**src/rtl/pc_sequencer_if.sv**
```systemverilog
// Control and status bundle between the fetch PC sequencer (slave) and the pipeline control (master).
interface pc_sequencer_if;
  logic        stall;
  logic        redirect;
  logic [31:0] redirect_pc;
  logic        exc;
  logic        halt;
  logic        resume;
  logic [31:0] pc;
  logic        fetch_valid;
  logic        flush_ifid;
  logic        pending;
  logic [31:0] redirect_count;

  modport master (
    output stall, redirect, redirect_pc, exc, halt, resume,
    input  pc, fetch_valid, flush_ifid, pending, redirect_count
  );

  modport slave (
    input  stall, redirect, redirect_pc, exc, halt, resume,
    output pc, fetch_valid, flush_ifid, pending, redirect_count
  );
endinterface

```
**src/rtl/pc_sequencer.sv**
```systemverilog
// Fetch PC sequencer for the five-stage MIPS pipeline: exception/halt/redirect/stall arbitration.
// Define PCSEQ_DELAY_SLOT_EN to keep applied redirects from flushing IF/ID (architected delay slot).
module pc_sequencer #(
  parameter logic [31:0] RESET_PC   = 32'h0000_0000,
  parameter logic [31:0] EXC_VECTOR = 32'h0000_0020
) (
  input  logic              clk,
  input  logic              rst,
  pc_sequencer_if.slave     bus
);

  typedef enum logic [1:0] {RUN, PEND, HALT} state_t;

`ifdef PCSEQ_DELAY_SLOT_EN
  localparam logic REDIR_FLUSH = 1'b0;
`else
  localparam logic REDIR_FLUSH = 1'b1;
`endif

  state_t      state_q, state_d;
  logic [31:0] pc_q, pc_d;
  logic [31:0] pend_pc_q, pend_pc_d;
  logic [31:0] cnt_q, cnt_d;
  logic        flush;
  logic        apply_redir;

  always_ff @(posedge clk or posedge rst) begin
    if (rst) begin
      state_q   <= RUN;
      pc_q      <= RESET_PC;
      pend_pc_q <= 32'h0;
      cnt_q     <= 32'h0;
    end else begin
      state_q   <= state_d;
      pc_q      <= pc_d;
      pend_pc_q <= pend_pc_d;
      cnt_q     <= cnt_d;
    end
  end

  always_comb begin
    state_d     = state_q;
    pc_d        = pc_q;
    pend_pc_d   = pend_pc_q;
    flush       = 1'b0;
    apply_redir = 1'b0;

    unique case (state_q)
      RUN: begin
        if (bus.exc) begin
          pc_d  = EXC_VECTOR;
          flush = 1'b1;
        end else if (bus.halt) begin
          state_d = HALT;
        end else if (bus.redirect && !bus.stall) begin
          pc_d        = bus.redirect_pc;
          apply_redir = 1'b1;
        end else if (bus.redirect) begin
          pend_pc_d = bus.redirect_pc;
          state_d   = PEND;
        end else if (!bus.stall) begin
          pc_d = pc_q + 32'd1;
        end
      end
      PEND: begin
        // New redirects are ignored here: the latched one is older in program order.
        if (bus.exc) begin
          pc_d      = EXC_VECTOR;
          flush     = 1'b1;
          pend_pc_d = 32'h0;
          state_d   = RUN;
        end else if (bus.halt) begin
          pend_pc_d = 32'h0;
          state_d   = HALT;
        end else if (!bus.stall) begin
          pc_d        = pend_pc_q;
          apply_redir = 1'b1;
          state_d     = RUN;
        end
      end
      HALT: begin
        // IF/ID holds no live fetch while halted, so the exception exit does not flush.
        if (bus.exc) begin
          pc_d    = EXC_VECTOR;
          state_d = RUN;
        end else if (bus.resume) begin
          pc_d    = pc_q + 32'd1;
          state_d = RUN;
        end
      end
      default: state_d = RUN;
    endcase

    if (apply_redir) flush = REDIR_FLUSH;
    cnt_d = (apply_redir && (cnt_q != 32'hFFFF_FFFF)) ? cnt_q + 32'd1 : cnt_q;
  end

  assign bus.pc             = pc_q;
  assign bus.flush_ifid     = flush;
  assign bus.pending        = (state_q == PEND);
  assign bus.fetch_valid    = (state_q != HALT) && !bus.stall;
  assign bus.redirect_count = cnt_q;

endmodule

```
**src/flat_wrapper.sv**
```systemverilog
// flat-port wrapper written by rule: the top's interface ports become plain ports
module pc_sequencer_flat 
#(
  parameter logic [31:0] RESET_PC   = 32'h0000_0000,
  parameter logic [31:0] EXC_VECTOR = 32'h0000_0020
)
  (clk, rst, bus_stall, bus_redirect, bus_redirect_pc, bus_exc, bus_halt, bus_resume, bus_pc, bus_fetch_valid, bus_flush_ifid, bus_pending, bus_redirect_count);
  pc_sequencer_if bus_i ();
  input  logic clk;
  input  logic rst;
  input wire logic [$bits(bus_i.stall)-1:0] bus_stall;
  input wire logic [$bits(bus_i.redirect)-1:0] bus_redirect;
  input wire logic [$bits(bus_i.redirect_pc)-1:0] bus_redirect_pc;
  input wire logic [$bits(bus_i.exc)-1:0] bus_exc;
  input wire logic [$bits(bus_i.halt)-1:0] bus_halt;
  input wire logic [$bits(bus_i.resume)-1:0] bus_resume;
  output wire logic [$bits(bus_i.pc)-1:0] bus_pc;
  output wire logic [$bits(bus_i.fetch_valid)-1:0] bus_fetch_valid;
  output wire logic [$bits(bus_i.flush_ifid)-1:0] bus_flush_ifid;
  output wire logic [$bits(bus_i.pending)-1:0] bus_pending;
  output wire logic [$bits(bus_i.redirect_count)-1:0] bus_redirect_count;
  assign bus_i.stall = bus_stall;
  assign bus_i.redirect = bus_redirect;
  assign bus_i.redirect_pc = bus_redirect_pc;
  assign bus_i.exc = bus_exc;
  assign bus_i.halt = bus_halt;
  assign bus_i.resume = bus_resume;
  assign bus_pc = bus_i.pc;
  assign bus_fetch_valid = bus_i.fetch_valid;
  assign bus_flush_ifid = bus_i.flush_ifid;
  assign bus_pending = bus_i.pending;
  assign bus_redirect_count = bus_i.redirect_count;
  pc_sequencer #(.RESET_PC(RESET_PC), .EXC_VECTOR(EXC_VECTOR)) u_core (.clk(clk), .rst(rst), .bus(bus_i));
endmodule
```
**config.mk**
```make
export PLATFORM = ihp-sg13g2
export DESIGN_NAME = pc_sequencer_flat
export DESIGN_NICKNAME = d
export VERILOG_FILES = /design/src/rtl/pc_sequencer_if.sv /design/src/rtl/pc_sequencer.sv /design/src/flat_wrapper.sv
export SDC_FILE = /design/constraint.sdc
export NUM_CORES = 1
export LEC_CHECK = 0
export BUFFER_PORTS_ARGS = -buffer_cell sg13g2_buf_2
export CORE_MARGIN = 18
export CORE_UTILIZATION = 32
export DETAILED_ROUTE_END_ITERATION = 7
export GPL_TIMING_DRIVEN = 0
export PLACE_DENSITY = 0.46
export SYNTH_ARGS = -nofsm -noshare
export SYNTH_HDL_FRONTEND = slang
export SYNTH_SLANG_ARGS = --single-unit
```
**constraint.sdc**
```tcl
create_clock -name clk -period 2.9 [get_ports clk]
set_clock_uncertainty 0.2 [all_clocks]
set_input_delay 0.58 -clock clk [delete_from_list [all_inputs] [get_ports clk]]
set_output_delay 0.58 -clock clk [all_outputs]
set_load 0.005 [all_outputs]
```
# Yosys cells after proc, flatten, opt, wreduce, memory -nomap -nowiden
# Index checks and enable logic that the tools add are counted.
[word_totals]
register_bits = 98
output_inout_bits = 67
input_bits = 39
[classes]
reduce_logical = 11
addsub = 2
muxes = 38
n_eq_ne = 18
[op_table]
columns = ["operator", "count"]
rows = [
  ["32-bit 2-to-1 mux", 16],
  ["32-bit case mux with 3 select lines", 1],
  ["32-bit by 1-bit adder with 32-bit output, second input constant", 2],
  ["32-bit case mux with 2 select lines", 1],
  ["32-bit != test, second input constant", 1],
  ["3-bit != test, second input constant", 7],
  ["2-bit 2-to-1 mux", 9],
  ["2-bit != test, second input constant", 5],
  ["1-bit 2-to-1 mux", 9],
  ["4-bit by 3-bit != test with 1-bit output, second input constant", 2],
  ["7-bit AND reduction", 1],
  ["2-bit case mux with 3 select lines", 1],
  ["6-bit AND reduction", 1],
  ["5-bit AND reduction", 1],
  ["4-bit != test, second input constant", 1],
  ["1-bit logical AND", 3],
  ["3-bit nonzero test", 1],
  ["2-bit by 1-bit equality test with 1-bit output, second input constant", 1],
  ["2-bit equality test, second input constant", 1],
  ["2-bit logical NOT", 1],
  ["1-bit case mux with 2 select lines", 1],
  ["2-bit nonzero test", 1],
  ["2-bit OR reduction", 1],
  ["1-bit logical NOT", 1],
]

# Depth between registers and ports, before layout
# Gate-level depths: netlist (run 1).
[logic_depth]
ltp_word = 7
mapped_depth = 10
ltp_nobuf = 7

# Worst setup path before layout (run 1)
# No wires, ideal clock.
[synth_timing]
path_kind = "input to register"
startpoint = "input bus_exc"
endpoint = "register u_core.cnt_q[30], in the netlist u_core.bus.redirect_count[30]"
arrival_ps = 1664
setup_slack_ps = 912
path_stages = 8
t_required_ps = 2576
path_buffers = 2
path_cell_list = "buf_8 or2_1 or4_1 buf_4 or3_1 nor4_2 and4_1 xor2_1"
[synth_via]
elab_chain_cells = 3
[synth_lines]
columns = ["element", "line", "text"]
rows = [
  ["start: declaration", "flat_wrapper.sv:14", "input wire logic [$bits(bus_i.exc)-1:0] bus_exc;"],
  ["1-bit 2-to-1 mux (on tied branches)", "pc_sequencer.sv:67, pc_sequencer.sv:50", ""],
  ["1-bit case mux with 2 select lines (*)", "pc_sequencer.sv:48", "unique case (state_q)"],
  ["1-bit logical AND (*)", "pc_sequencer.sv:95", "cnt_d = (apply_redir && (cnt_q != 32'hFFFF_FFFF)) ? cnt_q + 32'd1 : cnt_q;"],
  ["end signal: assignment", "pc_sequencer.sv:37", "cnt_q <= cnt_d;"],
  ["end: declaration", "pc_sequencer.sv:23", "logic [31:0] cnt_q, cnt_d;"],
]
# Mark *: on every way between the ends. The rest lies on a longest branch, timed or not.
# A chain may end at the register's enable or synchronous reset.

# Worst setup path in the final report (run 1)
[layout_timing]
startpoint = "register u_core.state_q[0]"
endpoint = "output bus_pending"
[layout_via]
elab_chain_cells = 1
[layout_lines]
columns = ["element", "line", "text"]
rows = [
  ["start: declaration", "pc_sequencer.sv:20", "state_t state_q, state_d;"],
  ["start signal: assignment", "pc_sequencer.sv:34", "state_q <= state_d;"],
  ["2-bit by 1-bit equality test with 1-bit output", "pc_sequencer.sv:100", "assign bus.pending = (state_q == PEND);"],
  ["end: declaration", "flat_wrapper.sv:20", "output wire logic [$bits(bus_i.pending)-1:0] bus_pending;"],
]
# No other way between the ends.

==> results of run 1 <==
## through the flow
stage	hold slack, ps	setup TNS, ps	instances	setup slack (ps)	instance area, um^2
floorplan	60.8	0	693	224	10400
global placement	72.4	-59580	796	-658	11300
detailed placement	76.4	0	846	244	11700
CTS	85.3	0	877	260	12500
global route	96.5	0	877	95.7	12500
finish	85.5	0	877	342	12500
## routing by layer
layer   vias up  share of wire
Metal3      134           0.47
Metal2     2565           0.49
Metal5        -              0
Metal1     2848              -
Metal4        0          0.046
## state kept, by name, indices dropped and copies added, names as in the netlist
name                       flops
u_core.state_q                 2
u_core.pend_pc_q              32
u_core.bus.redirect_count     32
u_core.bus.pc                 32
## final cells by class
class | instances | area (um^2)
inverter | 38 | 207
clock inverter | 14 | 76.2
multi-input combinational | 505 | 4900
sequential | 98 | 4800
timing repair buffer | 153 | 1300
fill | 2105 | 19400
buffer | 52 | 457
clock buffer | 17 | 749
## power groups by stage
stage	clock, W	sequential [W]	combinational (W)
finish	0.00127	0.00211	0.000354
global route	0.00135	0.00212	0.000397
CTS	0.00131	0.00211	0.000358
detailed placement	0	0.00213	0.000355
global placement	0	0.00213	0.000330
floorplan	0	0.00211	0.000205
## logic make-up (layout without fill, tap and decap cells)
group           count (synthesis)  in the layout
flops                          98             98
compound gates                168            168
simple gates                  303            303
xor+xnor                       29             29
mux                             5              5
buf+inv                        90            274
## cells in the final DEF, fill, tap and decap left out, types with 4 or more instances in the layout
master,count
sg13g2_and3_1,6
sg13g2_dfrbpq_1,98
sg13g2_nor4_1,10
sg13g2_nor2_1,42
sg13g2_nand3_1,31
sg13g2_a21o_1,8
sg13g2_and4_1,17
sg13g2_inv_1,52
sg13g2_and2_1,13
sg13g2_nand2b_1,9
sg13g2_or3_1,8
sg13g2_buf_1,83
sg13g2_nand2_1,101
sg13g2_or2_1,7
sg13g2_buf_2,117
sg13g2_nand4_1,19
sg13g2_a22oi_1,17
sg13g2_buf_16,16
sg13g2_or4_1,4
sg13g2_o21ai_1,101
sg13g2_a21oi_1,33
sg13g2_mux2_1,5
sg13g2_xnor2_1,18
sg13g2_xor2_1,11
sg13g2_a221oi_1,9
sg13g2_nor3_1,16
sg13g2_nor2b_1,14
## critical path: stages (launching register included)
cell and delay, ps:
sg13g2_dfrbpq_1 170, sg13g2_buf_4 90, sg13g2_buf_1 160, sg13g2_nand2b_1 140, sg13g2_inv_1 130, sg13g2_buf_1 240
sg13g2_buf_1 170, sg13g2_buf_1 230, sg13g2_buf_2 140
## path summary, 6_finish.rpt
path / start / endpoint / slack, ps
min in group asynchronous: rst / u_core.pend_pc_q[6] / 540
hold reg to reg: u_core.pend_pc_q[17] / u_core.pend_pc_q[17] / 90
max in group asynchronous: rst / u_core.bus.pc[23] / 1310
setup / recovery: u_core.state_q[0] / bus_pending / 340
setup reg to reg: u_core.state_q[0] / u_core.bus.pc[6] / 720
hold / removal: u_core.pend_pc_q[17] / u_core.pend_pc_q[17] / 90
==> reports/results.txt, run 1 <==
Type of the setup path with the least slack: reg2out. The sequential cell area fraction in the yosys report is 0.463. Total power for the finished layout comes to 0.00374 W. In this run the worst path has a maximum fanout of 8. The proportion of netlist area held by the largest area contributor was 0.463; the power density of the placed cells was 299 nW/um^2. At the end of the flow, the number of nets in the layout was 904. For the aggregate global-route resource usage, the log shows 0.0807. Across the placement rows, the number of tap cells is 0. For this design, the CTS-stage hold fixing added 0 buffers. Number of optimization iterations in the first detailed-route pass: 4. Timing would allow up to 391 MHz. The global routing stage identified its most utilized layer as Metal2.

The netlist area before placement came out at 10400 um^2. After synthesis the netlist holds a flip-flop and latch count of 98. In the detailed route, the total length drawn on Metal4 is 1.28 mm. By area the synthesized netlist is led by sg13g2_dfrbpq_1, sg13g2_o21ai_1, sg13g2_nand2_1. The sequential power share was 0.565; the mean number of vias per cell was 6.32. The mean instance size in the synthesized netlist came out at 14.9 um^2. The number of setup violations in the final report was 0; the fraction of synthesized area in multiplexers was 0.00876. The first global-routing pass estimated 41.5 mm of wire. The checks that failed: fanout limit.

The run gives 0 as the max-slew violation count. Sorting the synthesized cells by how often they occur yields sg13g2_nand2_1, sg13g2_o21ai_1, sg13g2_dfrbpq_1. The half-perimeter wire length after detailed placement came out at 22.5 mm.

The fraction of final layout cells with drive strength greater than 1 came out at 0.162. The number of placement rows was 47; the routability congestion estimate from global placement was 0.555. The logs give 0 for the residual antenna-violating net count after detailed routing and 4 for the count of H-tree levels built during CTS. Along the worst hold path, the cell count comes to 2.

Entering global routing, the biggest net connects 17 pins. The logs give 1 for the max-fanout violation count and 0.095 for the combinational power share. The switching power came out at 0.000710 W. The part of the power in the clock network was 0.341. The most used flip-flop cell after synthesis is sg13g2_dfrbpq_1. The tools report the normalized max-slew margin as 0.763. Number of placed I/O pins: 106. Total of max-cap violations: 0. The synthesized design spends more area on one cell type than any other, namely sg13g2_dfrbpq_1. The root buffer cell chosen for the clock tree is sg13g2_buf_8. The core region is 31900 um^2.

From synthesis to final layout, the design area changed by 20.5%. TritonCTS built the clock tree. The run gives 17 as the number of buffers created by CTS. Count of input and output buffers: 103. The routing usage on Metal3 was 0.135; the average detailed-routed wire length per instance was 31.9 um. The die covers 46600 um^2. The final count of hold timing violations was 0. The number of warnings printed during yosys synthesis came out at 1. Final global-route overflow total: 0. IR analysis of the VDD net gives a maximum drop of 0.00668 V. For the post-synthesis cell count, the log shows 693.

The Metal3 wirelength from detailed routing is 13.0 mm. The number of antenna violations at the first check in global routing came out at 0. STA classifies the critical path endpoint as an output port. Summing over every cut layer, the via total after detailed routing is 5547. The height of the die came out at 216 um.

The via count of the first global-routing pass came out at 5750. At the pin with the least slew margin, the transition time is 594 ps. In this run the post-CTS setup repair buffer count came out at 0. The number of cell instances on the worst register-to-register path works out to 11. Setup repair after global routing left no endpoint under its margin. The run gives 13.7 mm as the Metal2 wire length. The share of the synthesized area in compound gates (AO/OA/AOI/OAI) is 0.158. The worst setup path is launched from a flip-flop. The static power due to leakage came out at 1260 nW. The tools report the clock latency of the later-clocked register in the worst-skew pair as 300 ps. The effective utilization at floorplan was 0.325. The clock passes through at most 2 buffers.

The violation count after the first detailed-route iteration is 296. After detailed routing, the number of remaining DRC violations is 0. For the internal power, the log shows 0.00302 W. The run gives 98 as the CTS sink count. The required time of the critical path was 2120 ps; the antenna diode instance count was 0. When the netlist entered floorplanning its net count stood at 732. The number of distinct library cells after synthesis is 31, and the total wire length after detailed routing is 28.0 mm. The parity-gate share of the synthesized area counting xor and xnor cells was 0.0406; the data arrival at the endpoint of the critical path was 1780 ps. The run gives 0.00142 as the Metal4 usage. The switching share of total power is 0.190, and the Metal2 capacity usage during global routing is 0.192.

Main combinational cell family by area after synthesis: simple AND/OR/NAND/NOR gates. Fraction of the mapped netlist area in simple logic gates: 0.266. The run finished, with violations left. The die width works out to 216 um. After layout, the minimum clock period comes to 2560 ps.

In this run, post-CTS repair resized a total of 0 instances. The clock-pin slew on the worst setup and hold paths is 30 ps. The share of the clock period used by the worst path is 0.882, and the utilization after layout is 0.391.

In this run the worst hold path is classified as reg2reg.
Note: power is estimated with default switching activity, not from simulation.
==> inputs of run 2 (changes only) <==
--- a/config.mk
+++ b/config.mk
@@ -7,10 +7,11 @@
 export LEC_CHECK = 0
 export BUFFER_PORTS_ARGS = -buffer_cell sg13g2_buf_2
 export CORE_MARGIN = 18
-export CORE_UTILIZATION = 32
+export CORE_UTILIZATION = 46
 export DETAILED_ROUTE_END_ITERATION = 7
 export GPL_TIMING_DRIVEN = 0
-export PLACE_DENSITY = 0.46
+export PLACE_DENSITY = 0.64
+export SETUP_SLACK_MARGIN = 0.3
 export SYNTH_ARGS = -nofsm -noshare
 export SYNTH_HDL_FRONTEND = slang
 export SYNTH_SLANG_ARGS = --single-unit
==> run 2 against run 1 <==
The flow still finishes with violations (fanout limit). Global-route usage increased by 2.0 points. First-iteration DRC count increased by 20%. Wire length decreased by 8.6%. Clock power about the same. Register-to-register slack improved by 40 ps. Maximum frequency increased by 6.2%. Cell area about the same. Sequential power about the same. Non-clock buffer count increased by 1. Worst hold slack got worse by 1.9 ps. Largest power group unchanged.
==> reports/results.txt, run 2 (synthesis results as in run 1) <==
Traced cell by cell, the critical path runs through buf_4 -> buf_1 -> nand2b_1 -> inv_1 -> buf_1 -> buf_1 -> buf_2 -> buf_2. The number of buffer and inverter stages on the critical path works out to 7 (unchanged). The worst hold slack was 83.6 ps (-1.85 ps).

The Metal4 usage was 0.00363 (+0.00221). The largest fanout on the critical path was 8 (unchanged). The logs give 0 (unchanged) for the final global-route overflow total and 34600 um^2 (-26%) for the area enclosed by the die boundary. The die width came out at 186 um (-14%).

The tools report the worst-case setup slack after placement as 366 ps (+121 ps). Metal2 is the most crowded layer. The growth of design area from synthesis to finish came out at 20.6% (about the same). Switching power: 0.000702 W (-1.2%). CTS sink count: 98 (unchanged). In this run the worst setup path terminates at bus_pending. Number of cell instances on the worst register-to-register path: 11 (unchanged). The placeable core area was 22100 um^2 (-31%). The violation count after the first detailed-route iteration came out at 356 (+20%).

The total DRC errors in the routed layout is 0 (unchanged), and the total of max-cap violations is 0 (unchanged). The number of buffers created by CTS is 17 (unchanged), and the clock-pin slew on the worst setup and hold paths is 30 ps (about the same). The total design power was 0.00373 W (-0.22%). The logs give 0 (unchanged) for the max-slew violation count and 0 (unchanged) for the antenna diode instance count.

Origin of the critical flop-to-flop path: u_core.state_q[1]. The count of input and output buffers is 103 (unchanged), and the Metal2 capacity usage during global routing is 0.253 (+0.0609). Counting stages on the worst path, the most repeated cell is sg13g2_buf_1. The residual antenna-violating net count after detailed routing came out at 0 (unchanged).

In this run the clock root is driven by a sg13g2_buf_8. The logs give 905 (+0.11%) for the number of nets in the layout and 760 ps (+40 ps) for the flop-to-flop setup slack. The mean number of vias per cell works out to 6.54 (+3.4%). The number of antenna violations at the first check in global routing was 0 (unchanged). The tools report the clock latency of the later-clocked register in the worst-skew pair as 300 ps (about the same).

The worst setup path is of the reg2out kind. The maximum cell stage delay along the critical path is 210 ps (-30 ps). The tools report the max-fanout violation count as 1 (unchanged). The run finished, with violations left.

The maximum root-to-sink buffer count was 2 (unchanged); the setup slack after layout was 491 ps (+148 ps). The run gives 0.523 (-5.8%) as the routability congestion estimate from global placement. The run gives 4900 um^2 (unchanged) as the area taken by multi-input logic gates. The run gives 5648 (-1.8%) as the via count of the first global-routing pass. The aggregate global-route resource usage came out at 0.100 (+0.0196).

The most common cell after layout, fill and taps aside was sg13g2_buf_2. The number of optimization iterations in the first detailed-route pass was 4 (unchanged). The number of fill cells came out at 1236 (-41%). The worst voltage drop across the vdd grid came out at 0.0147 V (+120%).

Share of the clock period used by the worst path: 0.831 (-0.0512). Leaving out fill and tap cells, the most frequent cells in the layout are sg13g2_buf_2, sg13g2_nand2_1, sg13g2_o21ai_1. The switching share of total power is 0.188 (-0.00181). The tools report the type of origin of the critical path as a flip-flop. The shortest period the worst path allows is 2410 ps (-148 ps), and the data arrival at the endpoint of the critical path is 1630 ps (-150 ps). The number of tap instances is 0 (unchanged).

The number of setup buffers added after CTS was 0 (unchanged); the effective utilization at floorplan was 0.469 (+0.144). The logs give 878 (+0.11%) for the final standard cell count with taps included and fillers excluded and 0.155 (+0.0202) for the routing usage on Metal3. The pin count of the biggest net entering global routing was 17 (unchanged). The cell count after placement is 847 (+0.12%), and the depth of the critical timing path with buffers and inverters included is 8 (unchanged). Start point of the critical path: u_core.state_q[0]. For the number of placement rows, the log shows 39 (-17%). The required time of the critical path is 2120 ps (about the same), and the total wire length after detailed routing is 25.6 mm (-8.6%). The internal power came out at 0.00303 W (about the same). The endpoint identified for the worst register-to-register timing path is u_core.bus.pc[0]. The run gives 106 (unchanged) as the number of placed I/O pins. For the combinational power share, the log shows 0.094 (about the same). Broken down by cell family, the worst path's largest delay share belongs to buffers and inverters. The run gives 4 (unchanged) as the count of H-tree levels built during CTS. Among all stages on the critical path, the largest delay is contributed by sg13g2_buf_1. Normalized max-slew margin: 0.777 (+0.0143).

Sequential standard cell area: 4800 um^2 (unchanged). The height of the die is 186 um (-14%), and the fraction of final layout cells with drive strength greater than 1 is 0.164 (+0.00209). The average detailed-routed wire length per instance works out to 29.2 um (-8.7%). The part of the power in the clock network was 0.340 (about the same). Path class of the lowest-slack min-delay path: reg2reg. The tools report the final count of hold timing violations as 0 (unchanged). Number of setup violations in the final report: 0 (unchanged). The final reports fail on fanout limit. Wire length of the first global-routing pass: 38.9 mm (-6.4%).

TritonCTS built the clock tree. The kind of capture point of the worst setup path was an output port. The run gives 0.566 (about the same) as the sequential power share.

Total negative slack for setup checks: 0 ps (unchanged). For the static power due to leakage, the log shows 668 nW (-47%). Overall via count from detail_route: 5742 (+3.5%). The maximum clock frequency was 415 MHz (+6.2%); the half-perimeter wire length after detailed placement was 20.4 mm (-9.7%). The power density of the placed cells works out to 298 nW/um^2 (-0.31%).

The actual slew at the worst max-slew pin is 558 ps (-35.9 ps). Setup repair after global routing left no endpoint under its margin.
run 2: cell types whose count changed in the layout (fill, tap and decap cells not counted):
cell | before | now
sg13g2_inv_2 | 0 | 1
sg13g2_inv_1 | 52 | 51
sg13g2_buf_2 | 117 | 118
run 2: power groups by stage:
stage / Combinational, W / Clock, W / Sequential, W
after floorplan: 0.000205 / 0 / 0.00211
after global placement: 0.000324 / 0 / 0.00212
after detailed placement: 0.000349 / 0 / 0.00213
after CTS: 0.000351 / 0.00129 / 0.00211
after global routing: 0.000393 / 0.00134 / 0.00212
final: 0.000351 / 0.00127 / 0.00211
run 2: per-stage QoR:
stage	area [um^2]	util
6_report	12500	0.566
5_1_grt	12500	0.566
4_1_cts	12500	0.566
3_5_place_dp	11700	0.528
3_3_place_gp	11300	0.512
2_1_floorplan	10400	-
run 2: timing repair:
item                       in CTS  in global routing
setup endpoints to repair       0                  1
hold buffers                    0                  0
gates resized for setup         0                  1
run 2: final cells by class:
cell class	count	share of cell area
multi-input cells	505	0.392
flip-flops and latches	98	0.384
repair buffers	154	0.105
clock buffers	17	0.0600
plain buffers	52	0.0366
inverters	38	0.0167
clock inverters	14	0.00610
run 2: per-layer routing:
layer | up-vias | wire [um]
Metal5 | - | 11
Metal1 | 2850 | -
Metal4 | 2 | 1450
Metal2 | 2682 | 12800
Metal3 | 208 | 11400
run 2: how the worst min path moves through the flow:
stage	from	slack, ps	cells past startpoint	endpoint
2_1_floorplan	u_core.pend_pc_q[20]	60	2	u_core.pend_pc_q[20]
3_3_place_gp	u_core.pend_pc_q[22]	70	2	u_core.pend_pc_q[22]
3_5_place_dp	u_core.pend_pc_q[17]	80	2	u_core.pend_pc_q[17]
4_1_cts	u_core.pend_pc_q[17]	80	2	u_core.pend_pc_q[17]
5_1_grt	u_core.pend_pc_q[16]	100	2	u_core.pend_pc_q[16]
6_report	u_core.pend_pc_q[4]	80	2	u_core.pend_pc_q[4]
run 2: worst reg2reg max path: cells and delay by family, from the launching register on:
family	cells	stage delay, ps
compound gates	3	340
buf+inv	8	1300
flops	1	170
